--- config.mk ---
export PLATFORM = asap7
export DESIGN_NAME = sandpile_frame_scheduler
export DESIGN_NICKNAME = d
export VERILOG_FILES = /design/src/rtl/sandpile_frame_scheduler.sv
export SDC_FILE = /design/constraint.sdc
export NUM_CORES = 1
export LEC_CHECK = 0
export ABC_AREA = 0
export BUFFER_PORTS_ARGS = -buffer_cell BUFx2_ASAP7_75t_R
export CELL_PAD_IN_SITES_DETAIL_PLACEMENT = 1
export CELL_PAD_IN_SITES_GLOBAL_PLACEMENT = 1
export CORE_MARGIN = 0.75
export CORE_UTILIZATION = 35
export CORNER = TC
export CTS_CLUSTER_SIZE = 40
export DETAILED_ROUTE_END_ITERATION = 7
export PLACE_DENSITY_LB_ADDON = 0.1
export RECOVER_POWER = 100
export SETUP_SLACK_MARGIN = 10.0
export SLEW_MARGIN = 20
export SYNTH_ARGS = -nofsm -noshare
export SYNTH_HDL_FRONTEND = slang
export SYNTH_SLANG_ARGS = --single-unit
export TNS_END_PERCENT = 30
--- constraint.sdc ---
# times in ps, capacitances in fF
create_clock -name clk -period 710 [get_ports clk]
set_input_delay 0 -clock clk [delete_from_list [all_inputs] [get_ports clk]]
set_output_delay 0 -clock clk [all_outputs]
set_load 0.5 [all_outputs]
--- src/rtl/sandpile_frame_scheduler.sv ---
// Per-frame sequencer for the sandpile macro array: latches resolution, issues at most one drop,
// pulses new_frame and waits for completion. Optional macro SCHED_LFSR_EN selects LFSR auto-drops.
module sandpile_frame_scheduler #(
  parameter int MAX_SIZE = 32,
  parameter int TIMEOUT  = 4096,
  parameter int CNT_W    = 8
) (
  input  logic             clk,
  input  logic             rst_n,
  input  logic             frame_start_i,
  input  logic [8:0]       res_cfg_i,
  input  logic             user_req_i,
  input  logic [8:0]       user_x_i,
  input  logic [8:0]       user_y_i,
  output logic             user_ack_o,
  input  logic [7:0]       auto_period_i,
  output logic             new_frame_o,
  output logic             drop_o,
  output logic [8:0]       drop_x_o,
  output logic [8:0]       drop_y_o,
  output logic [8:0]       resolution_o,
  input  logic             array_done_i,
  output logic             busy_o,
  output logic [CNT_W-1:0] overrun_cnt_o,
  output logic [CNT_W-1:0] timeout_cnt_o
);

  localparam logic [8:0] MAX_RES = 9'(MAX_SIZE);
  localparam int TMR_W = $clog2(TIMEOUT);
  localparam logic [TMR_W-1:0] TMR_LAST = TMR_W'(TIMEOUT - 1);

  typedef enum logic [1:0] {IDLE, SELECT, FRAME, WAIT_DONE} state_t;

  state_t           state, state_nxt;
  logic [8:0]       resolution_q;
  logic [7:0]       frame_cnt;
  logic             auto_pending;
  logic [8:0]       drop_x_q, drop_y_q;
  logic [TMR_W-1:0] timer;
  logic [CNT_W-1:0] overrun_cnt, timeout_cnt;
  logic             timeout_hit;
  logic [8:0]       auto_x, auto_y;
  logic [8:0]       raw_x, raw_y, sel_x, sel_y;
  logic [7:0]       frame_cnt_inc;
  logic             auto_fire;

  function automatic logic [8:0] clamp_res(input logic [8:0] r);
    if (r < 9'd2)
      return 9'd2;
    else if (r > MAX_RES)
      return MAX_RES;
    return r;
  endfunction

  function automatic logic [8:0] clamp_coord(input logic [8:0] c, input logic [8:0] r);
    return (c >= r) ? (r - 9'd1) : c;
  endfunction

`ifdef SCHED_LFSR_EN
  localparam int LOG = $clog2(MAX_SIZE);

  logic [15:0] lfsr;
  logic [8:0]  lfsr_x, lfsr_y;

  always_ff @(posedge clk or negedge rst_n) begin
    if (!rst_n)
      lfsr <= 16'hACE1;
    else if (frame_start_i)
      lfsr <= {lfsr[14:0], lfsr[15] ^ lfsr[13] ^ lfsr[12] ^ lfsr[10]};
  end

  // Raw LFSR fields may exceed the grid; fold once, the common clamp catches the rest.
  always_comb begin
    lfsr_x = 9'(lfsr[LOG-1:0]);
    lfsr_y = 9'(lfsr[2*LOG-1:LOG]);
    auto_x = (lfsr_x >= resolution_q) ? (lfsr_x - resolution_q) : lfsr_x;
    auto_y = (lfsr_y >= resolution_q) ? (lfsr_y - resolution_q) : lfsr_y;
  end
`else
  assign auto_x = resolution_q >> 1;
  assign auto_y = resolution_q >> 1;
`endif

  assign raw_x = user_req_i ? user_x_i : auto_x;
  assign raw_y = user_req_i ? user_y_i : auto_y;
  assign sel_x = clamp_coord(raw_x, resolution_q);
  assign sel_y = clamp_coord(raw_y, resolution_q);

  assign frame_cnt_inc = (frame_cnt == 8'hFF) ? frame_cnt : frame_cnt + 8'd1;
  assign auto_fire     = (auto_period_i != 8'd0) && (frame_cnt_inc >= auto_period_i);

  always_comb begin
    state_nxt   = state;
    new_frame_o = 1'b0;
    drop_o      = 1'b0;
    user_ack_o  = 1'b0;
    timeout_hit = 1'b0;
    case (state)
      IDLE: begin
        if (frame_start_i)
          state_nxt = SELECT;
      end
      SELECT: begin
        drop_o     = user_req_i | auto_pending;
        user_ack_o = user_req_i;
        state_nxt  = FRAME;
      end
      FRAME: begin
        new_frame_o = 1'b1;
        state_nxt   = WAIT_DONE;
      end
      WAIT_DONE: begin
        if (array_done_i) begin
          state_nxt = IDLE;
        end else if (timer == TMR_LAST) begin
          timeout_hit = 1'b1;
          state_nxt   = IDLE;
        end
      end
      default: state_nxt = IDLE;
    endcase
  end

  always_ff @(posedge clk or negedge rst_n) begin
    if (!rst_n)
      state <= IDLE;
    else
      state <= state_nxt;
  end

  // Frame bookkeeping: resolution latch, auto-drop cadence and the one-deep pending flag.
  always_ff @(posedge clk or negedge rst_n) begin
    if (!rst_n) begin
      resolution_q <= MAX_RES;
      frame_cnt    <= 8'd0;
      auto_pending <= 1'b0;
    end else if (state == IDLE && frame_start_i) begin
      resolution_q <= clamp_res(res_cfg_i);
      if (auto_fire) begin
        frame_cnt    <= 8'd0;
        auto_pending <= 1'b1;
      end else begin
        frame_cnt <= frame_cnt_inc;
      end
    end else if (state == SELECT && !user_req_i) begin
      auto_pending <= 1'b0;
    end
  end

  always_ff @(posedge clk or negedge rst_n) begin
    if (!rst_n) begin
      drop_x_q <= 9'd0;
      drop_y_q <= 9'd0;
    end else if (drop_o) begin
      drop_x_q <= sel_x;
      drop_y_q <= sel_y;
    end
  end

  always_ff @(posedge clk or negedge rst_n) begin
    if (!rst_n)
      timer <= '0;
    else if (state == WAIT_DONE)
      timer <= timer + 1'b1;
    else
      timer <= '0;
  end

  always_ff @(posedge clk or negedge rst_n) begin
    if (!rst_n) begin
      overrun_cnt <= '0;
      timeout_cnt <= '0;
    end else begin
      if (frame_start_i && state != IDLE && overrun_cnt != '1)
        overrun_cnt <= overrun_cnt + 1'b1;
      if (timeout_hit && timeout_cnt != '1)
        timeout_cnt <= timeout_cnt + 1'b1;
    end
  end

  assign drop_x_o      = drop_o ? sel_x : drop_x_q;
  assign drop_y_o      = drop_o ? sel_y : drop_y_q;
  assign resolution_o  = resolution_q;
  assign busy_o        = (state != IDLE);
  assign overrun_cnt_o = overrun_cnt;
  assign timeout_cnt_o = timeout_cnt;

endmodule

; ---- Word-level counts from Yosys, hierarchy flattened
; Index checks and enable logic that the tools add are counted.
[word_totals]
elab_cells = 71
in_bits = 40
out_inout_bits = 47
regBits = 66
[op_classes]
order_cmp = 5
n_mux = 28
eq_ne = 10
n_bitwise = 1
addsub = 5
reduce_logical = 13
[ops]
columns = op, n
row1 = 2-to-1 mux 9 bit, 9
row2 = "adder 8 x 1 -> 8 bit, second input constant", 3
row3 = greater-or-equal comparator 9 bit, 2
row4 = 2-to-1 mux 8 bit, 2
row5 = "!= test 8 bit, second input constant", 2
row6 = "adder 12 x 1 -> 12 bit, second input constant", 1
row7 = "== test 12 bit, second input constant", 1
row8 = 2-to-1 mux 1 bit, 12
row9 = 2-to-1 mux 12 bit, 1
row10 = "> comparator 9 x 6 -> 1 bit, second input constant", 1
row11 = "less-than comparator 9 x 2 -> 1 bit, second input constant", 1
row12 = "subtractor 9 x 1 -> 9 bit, second input constant", 1
row13 = "== test 8 bit, second input constant", 1
row14 = greater-or-equal comparator 8 bit, 1
row15 = case mux 2 bit (4 select lines), 1
row16 = nonzero test 8 bit, 1
row17 = logical AND 1 bit, 6
row18 = 2-to-1 mux 2 bit, 3
row19 = "== test 2 bit, second input constant", 2
row20 = "!= test 2 bit, second input constant", 2
row21 = AND reduction 2 bit, 2
row22 = nonzero test 2 bit, 2
row23 = "!= test 3 bit, second input constant", 1
row24 = "== test 2 x 1 -> 1 bit, second input constant", 1
row25 = 3 further kinds, 3

; ---- Longest topological paths before layout
; Gate-level depths: netlist of the first run.
[logic_depth]
depth_word = 6
depth_mapped = 9
mapped_depth_nobuf = 7

; ---- Worst setup path before layout of the first run
; OpenSTA, ideal clock, no wires.
[synth_path]
path_kind = reg-to-reg
from = register timer[0]
to = register timeout_cnt[4] (netlist: timeout_cnt_o[4])
stages_incl_launch_ff = 9
t_arrival_ps = 382.8
setup_time_ps = 24.2
path_slack_ps = 303.0
required_time_ps = 685.8
path_buffers = 1
synth_period_minus_slack_ps = 407.0
path_cell_list = DFFASRHQNx1 > OR5x1 > OR5x1 > OR4x1 > OR2x2 > BUFx6f > OR3x1 > OR3x1 > XNOR2x1
[synth_via]
elab_chain_len = 5
[synth_lines]
columns = element, line
row1 = from (decl), 39  ; logic [TMR_W-1:0] timer;
row2 = from (signal assigned), 164  ; timer <= timer + 1'b1;
row3 = == test 12 bit, 115  ; end else if (timer == TMR_LAST) begin
row4 = 2-to-1 mux 1 bit, 115
row5 = 2-to-1 mux 1 bit, 113  ; if (array_done_i) begin
row6 = 2-to-1 mux 1 bit, 98  ; case (state)
row7 = logical AND 1 bit, 176  ; if (timeout_hit && timeout_cnt != '1)
row8 = to (signal assigned), 177  ; timeout_cnt <= timeout_cnt + 1'b1;
row9 = to (decl), 40  ; logic [CNT_W-1:0] overrun_cnt, timeout_cnt;
; Every way passes these cells.
; A chain may end at the register's enable or synchronous reset.

; ---- Worst setup path in the final report of the first run
[layout_path]
from = register resolution_q[1] (netlist: resolution_o[1])
to = output drop_x_o[5]
[layout_via]
elab_chain_len = 4
elab_cells_between_ends = 5
cone_classes = add/sub: 1 / order compare: 1 / mux: 3
[layout_lines]
columns = element, line
row1 = from (decl), 35  ; logic [8:0] resolution_q;
row2 = from (signal assigned), 138  ; resolution_q <= clamp_res(res_cfg_i);
row3 = 2-to-1 mux 9 bit, 84  ; assign raw_x = user_req_i ? user_x_i : auto_x;
row4 = greater-or-equal comparator 9 bit, 56  ; return (c >= r) ? (r - 9'd1) : c;
row5 = 2-to-1 mux 9 bit (*), 56
row6 = 2-to-1 mux 9 bit (*), 181  ; assign drop_x_o = drop_o ? sel_x : drop_x_q;
row7 = to (decl), 19  ; output logic [8:0] drop_x_o,
; Mark *: on every way between the ends. The rest lies on a longest branch, timed or not.

==> results.json, run 1 <==
{
  "run_status": "finished, final reports clean",
  "timing_worst_setup_path_type": "reg -> out",
  "wl_m4_um": 59,
  "syn_inst_count": 410,
  "globalRoute.totalOverflow": 0,
  "setup_slack_at_placement_ps": 269,
  "cell_by_cell_listing_of_the_critical_path": "NOR2x1 -> OA33x2 -> AO221x1 -> AO222x2 -> AOI22x1 -> OR2x2 -> AOI22x1 -> BUFx2",
  "worst_pin_slew_ps": 282,
  "floorplan.io_pins": 87,
  "synth_warnings": 1,
  "timing.final.max_slew_violations": 0,
  "dr.first_iter.drc_count": 101,
  "post-cts-setup-buffer-count": 0,
  "worstPathRequired_ps": 710,
  "wl_m2_um": 510,
  "pin_count_of_the_biggest_net_entering_global_routing": 64,
  "final_antenna_net_count": 0,
  "routed_wire_length_per_instance_um": 1.79,
  "unrepaired_setup_endpoints_after_global_routing": "false",
  "vertical_extent_of_the_die_um": 14.3,
  "seq_area_frac_synth": 0.419,
  "totalNegativeSetupSlack_ps": 0,
  "synth.top_cells.by_count": "DFFASRHQNx1 (63), INVx1 (45), AO21x1 (33), BUFx2 (28), AND2x2 (24)",
  "crit_path_start_kind": "register",
  "path_max_fanout": 12,
  "num-nets-final": 620,
  "synth_largest_area_cell": "DFFASRHQNx1",
  "cts-resized-gates": 0,
  "leakagePower_nw": 49.7,
  "finalClockSkew_ps": 4.45,
  "cts.sinks": 63,
  "synthFlopType": "DFFASRHQNx1",
  "syn-cell-area_um2": 57.0,
  "die-width_um": 14.3,
  "cts_tree": "done",
  "critical_path.n_buffers_inverters": 1,
  "first_pass_grt_wire_length_um": 2030,
  "synth_top_cell_area_share": 0.419,
  "antenna-diode-count": 0,
  "min-delay-path-class": "in -> reg",
  "drt_wl_total_um": 1210,
  "hold_slack_ps": 1.69,
  "setup_viol": 0,
  "slowest_delay_ps": 94,
  "fmax_mhz": 2200,
  "core_area_um2": 162,
  "postLayoutCoreUtil": 0.440,
  "ir_worst_vdd_mv": 1.44,
  "initial_utilization": 0.353,
  "multi_input_gate_area_in_the_final_layout_um2": 28.9,
  "filler_cell_count": 1068,
  "cts_buffer_depth": 2,
  "average_instance_area_after_synthesis_um2": 0.139,
  "final-hold-violation-count": 0,
  "post-route-period-util": 0.641,
  "cp-end-kind": "output pin",
  "netlist-cell-type-count": 34,
  "drive_above_1_share": 0.372,
  "seqCellArea_um2": 23.9,
  "ys_seq_elements": 63,
  "port-buffer-count": 83,
  "grt_pass1_vias": 4294,
  "synth.most_common_cell": "DFFASRHQNx1",
  "routed_via_density": 6.36,
  "clock_tree.htree_level_count": 3,
  "max_cap_violations": 0,
  "worst_path_dominant_cell_family": "compound AO/OA/AOI/OAI gates",
  "worstPathArrival_ps": 455,
  "asyncSetResetFlopFracSynth": 1.00,
  "flow.area_growth_from_synthesis_pct": 24.7,
  "worst_setup_hold_path_clk_slew_ps": 21,
  "dr.pass1.iters": 4,
  "wl_m3_um": 594,
  "netlist_top_cells_area": "DFFASRHQNx1 (42%), AO21x1 (5.1%), XNOR2x2 (4.2%), AND2x2 (3.7%), OAI21x1 (3.7%)",
  "track_usage": 0.0758,
  "tritoncts.num_buffers": 9,
  "powerDensity_nw_per_um2": 6980,
  "drcViolationCount": 0,
  "cp_common_cell": "AOI22x1",
  "post-dp-hpwl_um": 920,
  "finalWorstPathRequiredPeriod_ps": 455,
  "core.rowCount": 47,
  "fp.dieArea_um2": 203,
  "relSlewSlack": 0.118,
  "postLayoutSetupSlackWorst_ps": 255,
  "vias": 4314,
  "cpMaxStageDelayCell": "DFFASRHQNx1",
  "routabilityCongestion": 0.558,
  "clock_latency_ps": 63,
  "clock-root-buffer": "BUFx4",
  "cts_hold_buffers": 39,
  "total_power_consumption_of_the_routed_design_w": 0.000496
}
## per-layer routing
layer  GRT usage  part of all wire  vias to the layer above
M1             -                 -                     1674
M4        0.0177             0.049                       58
M5        0.0283             0.039                        0
M3         0.150              0.49                      174
M7             0                 0                        -
M6             0                 0                        0
M2         0.174              0.42                     2408
## where the power goes
| group | leakage [nW] | switching (W) | total (W) | internal (W) |
|---|---|---|---|---|
| clock network | 2.07 | 0.0000395 | 0.0000766 | 0.0000371 |
| registers | 10.7 | 0.0000438 | 0.000184 | 0.000140 |
| logic | 37.0 | 0.000110 | 0.000236 | 0.000126 |
## kinds of logic after synthesis
kind of cell,Yosys count,synth area share
AO/OA/AOI/OAI,111,0.226
XOR/XNOR,20,0.0565
adder cells (fa/ha/maj),2,0.00460
buffers and inverters,74,0.0729
flip-flops,63,0.419
other,2,0.00153
AND/OR/NAND/NOR,138,0.220
## flip-flops by register name, summed over array words and instances, names as in the netlist
name and flops:
drop_x_q 9, timer 12, drop_y_q 9, resolution_o 6, timeout_cnt_o 8, state 2
overrun_cnt_o 8, frame_cnt 8, auto_pending 1
## worst min-delay path, cell delays in order
cell	delay (ps)
BUFx2	15
AO21x1	24
INVx1	10
AO21x1	19
OAI22x1	10
## cell usage in the layout, fill, tap and decap left out, types with 7 or more instances in the layout
master,n
AND2x2,24
AND3x1,19
AO21x1,33
AOI21x1,16
AOI22x1,8
BUFx2,123
BUFx4,9
DFFASRHQNx1,63
INVx1,45
NAND2x1,17
NOR2x1,23
OA211x2,7
OAI21x1,18
OR2x2,14
OR3x1,20
OR4x1,15
TIEHIx1,63
XNOR2x2,15
## layout make-up
cell class                      instances  area share
Multi-Input combinational cell        271       0.406
Sequential cell                        63       0.336
Timing Repair Buffer                  124       0.127
Tie cell                               66      0.0406
Tap cell                               94      0.0386
Inverter                               45      0.0277
Clock buffer                           11      0.0187
Clock inverter                          4     0.00472
## path summary, 6_finish.rpt
path / start / endpoint / slack (ps) / cells after the start
worst min register to register: drop_y_q[5] / drop_y_q[5] / 54 / 1
max in group asynchronous: rst_n / resolution_o[5] / 562 / 4
worst min-delay path: user_x_i[2] / drop_x_q[2] / 2 / 5
min in group asynchronous: rst_n / drop_x_q[1] / 39 / 4
worst max-delay path: resolution_o[1] / drop_x_o[5] / 255 / 8
worst max register to register: frame_cnt[0] / frame_cnt[5] / 266 / 7
## stage by stage
step / area, um2 / std cells
after floorplan: 59.8 / 474
after global placement: 66.6 / 624
after detailed placement: 66.6 / 624
after CTS: 71.1 / 678
after global routing: 71.1 / 678
final: 71.1 / 678
Power figures use the tool's default switching activity.
==> run 2, diff against run 1 <==
Clock period 710 ps to 398 ps, I/O delays scaled along.
==> run 2 against run 1 <==
- non-clock buffer count rose by 25
- utilization up 1.4 points
- global-route usage is 0.27 points higher
- clock skew decreased by 0.32 ps
- count of clock-buffer cells in the layout unchanged
- first-iteration DRC count up 31%
- critical path depth stayed put
- routed wire length grew 3.1%
- power up 85%
- via count rose by 2.5%
- sequential power increased by 65%
- sequential share of layout area is 1.0 points lower
- critical endpoint is now drop_x_o[3]
- highest routed layer unchanged
==> results.json, run 2 (synthesis gave the netlist of run 1 again) <==
{
  "hold-path-endpoint": "drop_y_q[1]",
  "mostFrequentLayoutCell": "BUFx2",
  "num-nets-final": 645,
  "finalClockSkew_ps": 4.13,
  "finalWorstPathRequiredPeriod_ps": 383,
  "critical_path_depth": 8,
  "path_max_fanout": 12,
  "port-buffer-count": 83,
  "worst_pin_slew_ps": 181,
  "startpoint_of_the_worst_slack_reg_to_reg_timing_path": "frame_cnt[3]",
  "core_area_um2": 162,
  "worst_path_dominant_cell_family": "compound AO/OA/AOI/OAI gates",
  "vias": 4422,
  "drive_above_1_share": 0.400,
  "dr.first_iter.drc_count": 132,
  "routabilityCongestion": 0.575,
  "leakagePower_nw": 53.2,
  "routed_wire_length_per_instance_um": 1.78,
  "cts_buffer_depth": 2,
  "drcViolationCount": 0,
  "fp.dieArea_um2": 203,
  "clock_latency_ps": 64,
  "mostFrequentLayoutCells": "BUFx2 (135), DFFASRHQNx1 (63), TIEHIx1 (63)",
  "critical_path.n_buffers_inverters": 2,
  "cp-end-kind": "output pin",
  "clock-root-buffer": "BUFx4",
  "multi_input_gate_area_in_the_final_layout_um2": 29.0,
  "timing_worst_setup_path_type": "reg -> out",
  "crit_path_start_kind": "register",
  "biggestRegsByFlops": "timer (12), drop_x_q (9), drop_y_q (9)",
  "post_dp_cell_area_um2": 67.9,
  "filler_cell_count": 1145,
  "clock_tree.htree_level_count": 3,
  "seqCellArea_um2": 23.9,
  "vertical_extent_of_the_die_um": 14.3,
  "worstHoldStart": "user_y_i[1]",
  "fmax_mhz": 2610,
  "regToRegEndpoint": "frame_cnt[5]",
  "setup_viol": 0,
  "final-hold-violation-count": 0,
  "core.rowCount": 47,
  "cell_by_cell_listing_of_the_critical_path": "OA33x2 -> AO221x1 -> AO222x2 -> AOI22x1 -> BUFx6f -> AO21x1 -> OAI22x1 -> BUFx2",
  "relSlewSlack": 0.433,
  "ir_worst_vdd_mv": 2.37,
  "min-delay-path-class": "in -> reg",
  "die-width_um": 14.3,
  "worstPathArrival_ps": 383,
  "dr.pass1.iters": 4,
  "drt_wl_total_um": 1250,
  "run_status": "finished, final reports clean",
  "unrepaired_setup_endpoints_after_global_routing": "true",
  "totalNegativeSetupSlack_ps": 0,
  "slowest_delay_ps": 86,
  "hold-path-cell-count": 5,
  "largest_register": "timer",
  "worst_r2r_path_depth": 7,
  "track_usage": 0.0786,
  "antenna-diode-count": 0,
  "reg2reg_setup_slack_ps": 19,
  "post-dp-hpwl_um": 956,
  "pin_count_of_the_biggest_net_entering_global_routing": 39,
  "flow.area_growth_from_synthesis_pct": 28.6,
  "timing.final.max_slew_violations": 0,
  "worst_setup_hold_path_clk_slew_ps": 23,
  "post-route-period-util": 0.963,
  "largest_register_ff_count": 12,
  "powerDensity_nw_per_um2": 12500,
  "floorplan.io_pins": 87,
  "cts.sinks": 63,
  "initial_utilization": 0.353,
  "worstPathRequired_ps": 398,
  "tritoncts.num_buffers": 9,
  "cpMaxStageDelayCell": "DFFASRHQNx1",
  "grt_pass1_vias": 4443,
  "routed_via_density": 6.28,
  "cts_tree": "done",
  "globalRoute.totalOverflow": 0,
  "finalInstanceArea_um2": 73.4,
  "final_antenna_net_count": 0,
  "first_pass_grt_wire_length_um": 2110,
  "max_cap_violations": 0
}
## run 2: through the flow
step | instances | util | power, W | hold slack (ps) | setup slack (ps)
3_5_place_dp | 639 | 0.420 | 0.000769 | 25.6 | 19.6
6_report | 704 | 0.454 | 0.000920 | 4.86 | 14.6
5_1_grt | 704 | 0.454 | 0.000962 | 1.86 | 2.46
3_3_place_gp | 639 | 0.420 | 0.000764 | 25.2 | 26.0
2_1_floorplan | 474 | - | 0.000650 | -26.7 | 3.92
4_1_cts | 703 | 0.454 | 0.000929 | 2.32 | 12.5
## run 2: how the worst max path moves through the flow
| stage | start | to | slack [ps] |
|---|---|---|---|
| 2_1_floorplan | timer[1] | timeout_cnt_o[4] | 4 |
| 5_1_grt | resolution_o[1] | drop_x_o[1] | 2 |
| 4_1_cts | resolution_o[1] | drop_x_o[3] | 13 |
| 6_report | resolution_o[0] | drop_x_o[3] | 15 |
| 3_3_place_gp | frame_cnt[3] | frame_cnt[1] | 26 |
| 3_5_place_dp | frame_cnt[3] | frame_cnt[1] | 20 |
## run 2: final cells by class
class / count / area share
clock buffer: 11 / 0.0181
clock inverter: 5 / 0.00636
inverter: 45 / 0.0268
multi-input combinational: 271 / 0.395
sequential: 63 / 0.326
tap: 94 / 0.0374
tie: 66 / 0.0394
timing repair buffer: 149 / 0.152
## run 2: power by group
part           leakage, nW  switching, W  internal (W)
Combinational         40.3      0.000226      0.000245
Sequential            10.7     0.0000538      0.000250
Clock                 2.25     0.0000775     0.0000684
Total                 53.2      0.000357      0.000563
## run 2: routing by layer
layer / up-vias / wire length [um] / GRT usage
M3: 176 / 615 / 0.159
M1: 1725 / - / -
M2: 2457 / 526 / 0.177
M5: 0 / 43 / 0.0273
M7: - / 0 / 0
M4: 64 / 65 / 0.0203
M6: 0 / 0 / 0
## run 2: timing repair
action | 4_1_cts | 5_1_grt
cloned | 0 | 0
setup buffers | 5 | 1
pin swaps | 1 | 0
gates resized for setup | 1 | 0
setup endpoints to repair | 12 | 22
endpoints found under the hold margin | 61 | 0
hold buffers | 43 | 0
## run 2: worst reg2reg max path: stages (launching register included)
cell,delay (ps)
DFFASRHQNx1,74
OR4x1,48
OR4x1,60
OA211x2,51
AO22x1,29
AO211x2,23
AO21x1,40
OA211x2,49
